$ cat src/rtl/harvos_mpu_pkg.sv
// Shared types for the MPU region checker: request/cause encodings,
// permission bit positions and the per-slot region record.
package harvos_mpu_pkg;

    typedef enum logic [1:0] {
        CHK_FETCH = 2'd0,
        CHK_LOAD  = 2'd1,
        CHK_STORE = 2'd2,
        CHK_RSVD  = 2'd3
    } chk_type_e;

    typedef enum logic [1:0] {
        CAUSE_NONE    = 2'd0,
        CAUSE_NOMATCH = 2'd1,
        CAUSE_PERM    = 2'd2,
        CAUSE_PRIV    = 2'd3
    } cause_e;

    localparam int PERM_R = 0;
    localparam int PERM_W = 1;
    localparam int PERM_X = 2;

    typedef struct packed {
        logic [31:0] base;
        logic [31:0] limit;
        logic [2:0]  perm;
        logic        user_ok;
        logic        is_ispace;
    } region_t;

endpackage

$ cat src/rtl/mpu_region_match.sv
// Combinational evaluation of one region slot against a check request:
// address/space match, access-type permission and privilege flags.
module mpu_region_match
    import harvos_mpu_pkg::*;
(
    input  region_t     region,
    input  logic        valid,
    input  logic [31:0] addr,
    input  logic [1:0]  chk_type,
    input  logic        user,
    output logic        match,
    output logic        perm_ok,
    output logic        priv_ok
);

    // Match, permission and privilege flags for this slot.
    always_comb begin
        match   = valid
                  && (addr >= region.base)
                  && (addr <= region.limit)
                  && (region.is_ispace == (chk_type == CHK_FETCH));
        priv_ok = !user || region.user_ok;
        case (chk_type)
            CHK_FETCH: perm_ok = region.perm[PERM_X];
            CHK_LOAD:  perm_ok = region.perm[PERM_R];
            CHK_STORE: perm_ok = region.perm[PERM_W];
            default:   perm_ok = 1'b0;
        endcase
    end

endmodule

$ cat config.mk
export PLATFORM = asap7
export DESIGN_NAME = mpu_region_match
export DESIGN_NICKNAME = d
export VERILOG_FILES = /design/src/rtl/harvos_mpu_pkg.sv /design/src/rtl/mpu_region_match.sv
export SDC_FILE = /design/constraint.sdc
export NUM_CORES = 1
export LEC_CHECK = 0
export BUFFER_PORTS_ARGS = -buffer_cell BUFx2_ASAP7_75t_R
export CAP_MARGIN = 20
export CORE_MARGIN = 0.75
export CORE_UTILIZATION = 45
export CORNER = WC
export DETAILED_ROUTE_END_ITERATION = 12
export PLACE_DENSITY = 0.91
export SLEW_MARGIN = 20
export SYNTH_ARGS = -nofsm -noshare
export SYNTH_HDL_FRONTEND = slang
export SYNTH_SLANG_ARGS = --single-unit
$ cat constraint.sdc
# times in ps, capacitances in fF
create_clock -name vclk -period 700
set_clock_uncertainty 5 [all_clocks]
set_input_delay 140 -clock vclk [all_inputs]
set_output_delay 140 -clock vclk [all_outputs]
set_load 3 [all_outputs]
==> results.toml <==
[outcome]
status = "finished, final reports clean"

[timing]
tns_ps = 0
final-setup-viol-count = 0
worstMarginPinSlew_ps = 64.3
post-route-period-util = 0.957
fmax_ghz = 1.49
drv_slew = 0
slew_headroom = 0.799
period_minus_slack_ps = 670
fin_ws_ps = 30.2
hold_violations = 0
rsz0062_at_grt = "no"

[finish]
final_common_cell = "BUFx2"
n_sequential_cell = 0
diodes = 0
regArea_um2 = 0
num-clock-buffers = 0
nFillCells = 289
final_cell_mix = "BUFx2 (108), INVx1 (60), XNOR2x2 (24), OA211x2 (14)"
final_nets = 450
syn_to_final_growth_pct = 37.9
drive_gt1_frac = 0.569
final_core_util = 0.632

[critical_path]
worst_setup_path_end_kind = "primary output"
cp_slowest_cell = "OA211x2"
crit_path_frequent_cell = "OA211x2"
cp_max_fo = 4
crit_path_max_incr_delay_ps = 58
critical_path.startpoint_type = "input port"
path_cells = "BUFx2, XNOR2x1, OA211x2, AND3x2, OA211x2, OR4x1, AND2x2, OA211x2, BUFx2"
arrival_ps = 525
required_ps = 555
worstSetupPathType = "in2out"

[place]
dpl_worst_slack_ps = 31.4
gp_congestion = 0.563
hpwl_um = 548
numPortBuffers = 108

[floorplan]
ioPinCount = 108
die_h_um = 8.89
die_area_um2 = 79.0
die_x_um = 8.89
fp-row-count = 27
coreArea_um2 = 53.5
start_util = 0.459

[synth]
yosysUniqueCellTypes = 29
synth_area_um2 = 24.6
synth_top_area_cell = "XNOR2x2"
netlist_instances = 236
syn_area_per_cell_um2 = 0.104
synth_seq_area_share = 0
synth_nets = 341
synth_top_area_share = 0.157
yosysWarnings = 1
yosys-top-cells-area = "XNOR2x2 (16%), INVx1 (11%), MAJx2 (6.9%)"

[power_and_ir_drop]
leakage_nw = 348
ir_drop_v = 0.000166
powerDensity_nw_per_um2 = 1080
p_total_w = 0.0000364

[worst_hold_path]
hp-start = "user"
hp-class = "in2out"
whs_endpoint = "priv_ok"
hold_depth = 3

[drt]
drtAntennaViolNets = 0
first_pass_iters = 3
wl_per_cell_um = 1.47
vias = 2518
post-route-drc-count = 0
vias_per_cell = 6.34
drt-initial-drc-count = 37
routed_wl_um = 583

[job]
cap_viol_max_count = 0

[cts]
cts_setup_buffers = 0
hold_buffers = 0
post_cts_resized = 0

[global_routing]
grt_pass1_wl_um = 962
grt_max_degree = 7
grtUsageTotal = 0.0890
grt_pass1_vias = 2593
grt-ovfl-total = 0
Yosys cell counts (all sizes together):
library cell   n
OR4            3
AND3           8
XNOR2         28
AO21          13
BUF            1
AND4           5
AND2          10
OAI21          3
OA21           8
AND5           1
MAJ           13
AO221          8
AOI211         1
OA211         14
INV           60
AOI221         3
OR3            5
NAND3          1
OR2            6
NAND2          8
XOR2           7
OA31           1
AOI22         11
NOR2           3
OAI22          5
OA22           3
AO22           7
stage by stage:
stage | std cells | cell area [um2] | hold WS, ps
global route | 397 | 33.9 | 340
global placement | 397 | 33.9 | 338
floorplan | 236 | 24.6 | 293
detailed placement | 397 | 33.9 | 339
CTS | 397 | 33.9 | 339
finish | 397 | 33.9 | 339
routing by layer:
metal / GRT usage / wire length (um)
M7: 0 / 0
M6: 0 / 0
M5: 0.0255 / 37
M4: 0.0249 / 64
M3: 0.207 / 287
M2: 0.168 / 194
kinds of logic after synthesis:
kind of cell | count (synthesis) | synth area share
AOI/OAI and AO/OA | 77 | 0.399
buffers and inverters | 61 | 0.113
and+or+nand+nor | 50 | 0.188
xor gates and xnor gates | 35 | 0.231
adders and majority gates | 13 | 0.0695
cell type report:
cell class | instances | area (um2) | share of cell area
Timing Repair Buffer | 108 | 7.87 | 0.233
Multi-Input combinational cell | 175 | 21.8 | 0.643
Inverter | 60 | 2.62 | 0.0775
Tap cell | 54 | 1.57 | 0.0465
how the worst max path moves through the flow:
stage / slack (ps) / endpoint / cells after the start / startpoint
3_3_place_gp: 32 / match / 9 / addr[27]
2_1_floorplan: 82 / match / 8 / addr[23]
4_1_cts: 31 / match / 9 / addr[27]
5_1_grt: 21 / match / 9 / addr[27]
3_5_place_dp: 31 / match / 9 / addr[27]
6_report: 30 / match / 9 / addr[27]
critical path: cells and delay by family:
family	cells	cell delay (ps)
compound gates	3	159
xor+xnor	1	31
buf+inv	2	71
simple gates	3	122
report_power, final:
group / switching, W / internal [W] / total [W]
Combinational: 0.0000149 / 0.0000212 / 0.0000364
Clock: 0 / 0 / 0
Sequential: 0 / 0 / 0
Total: 0.0000149 / 0.0000212 / 0.0000364
Power figures use the tool's default switching activity.
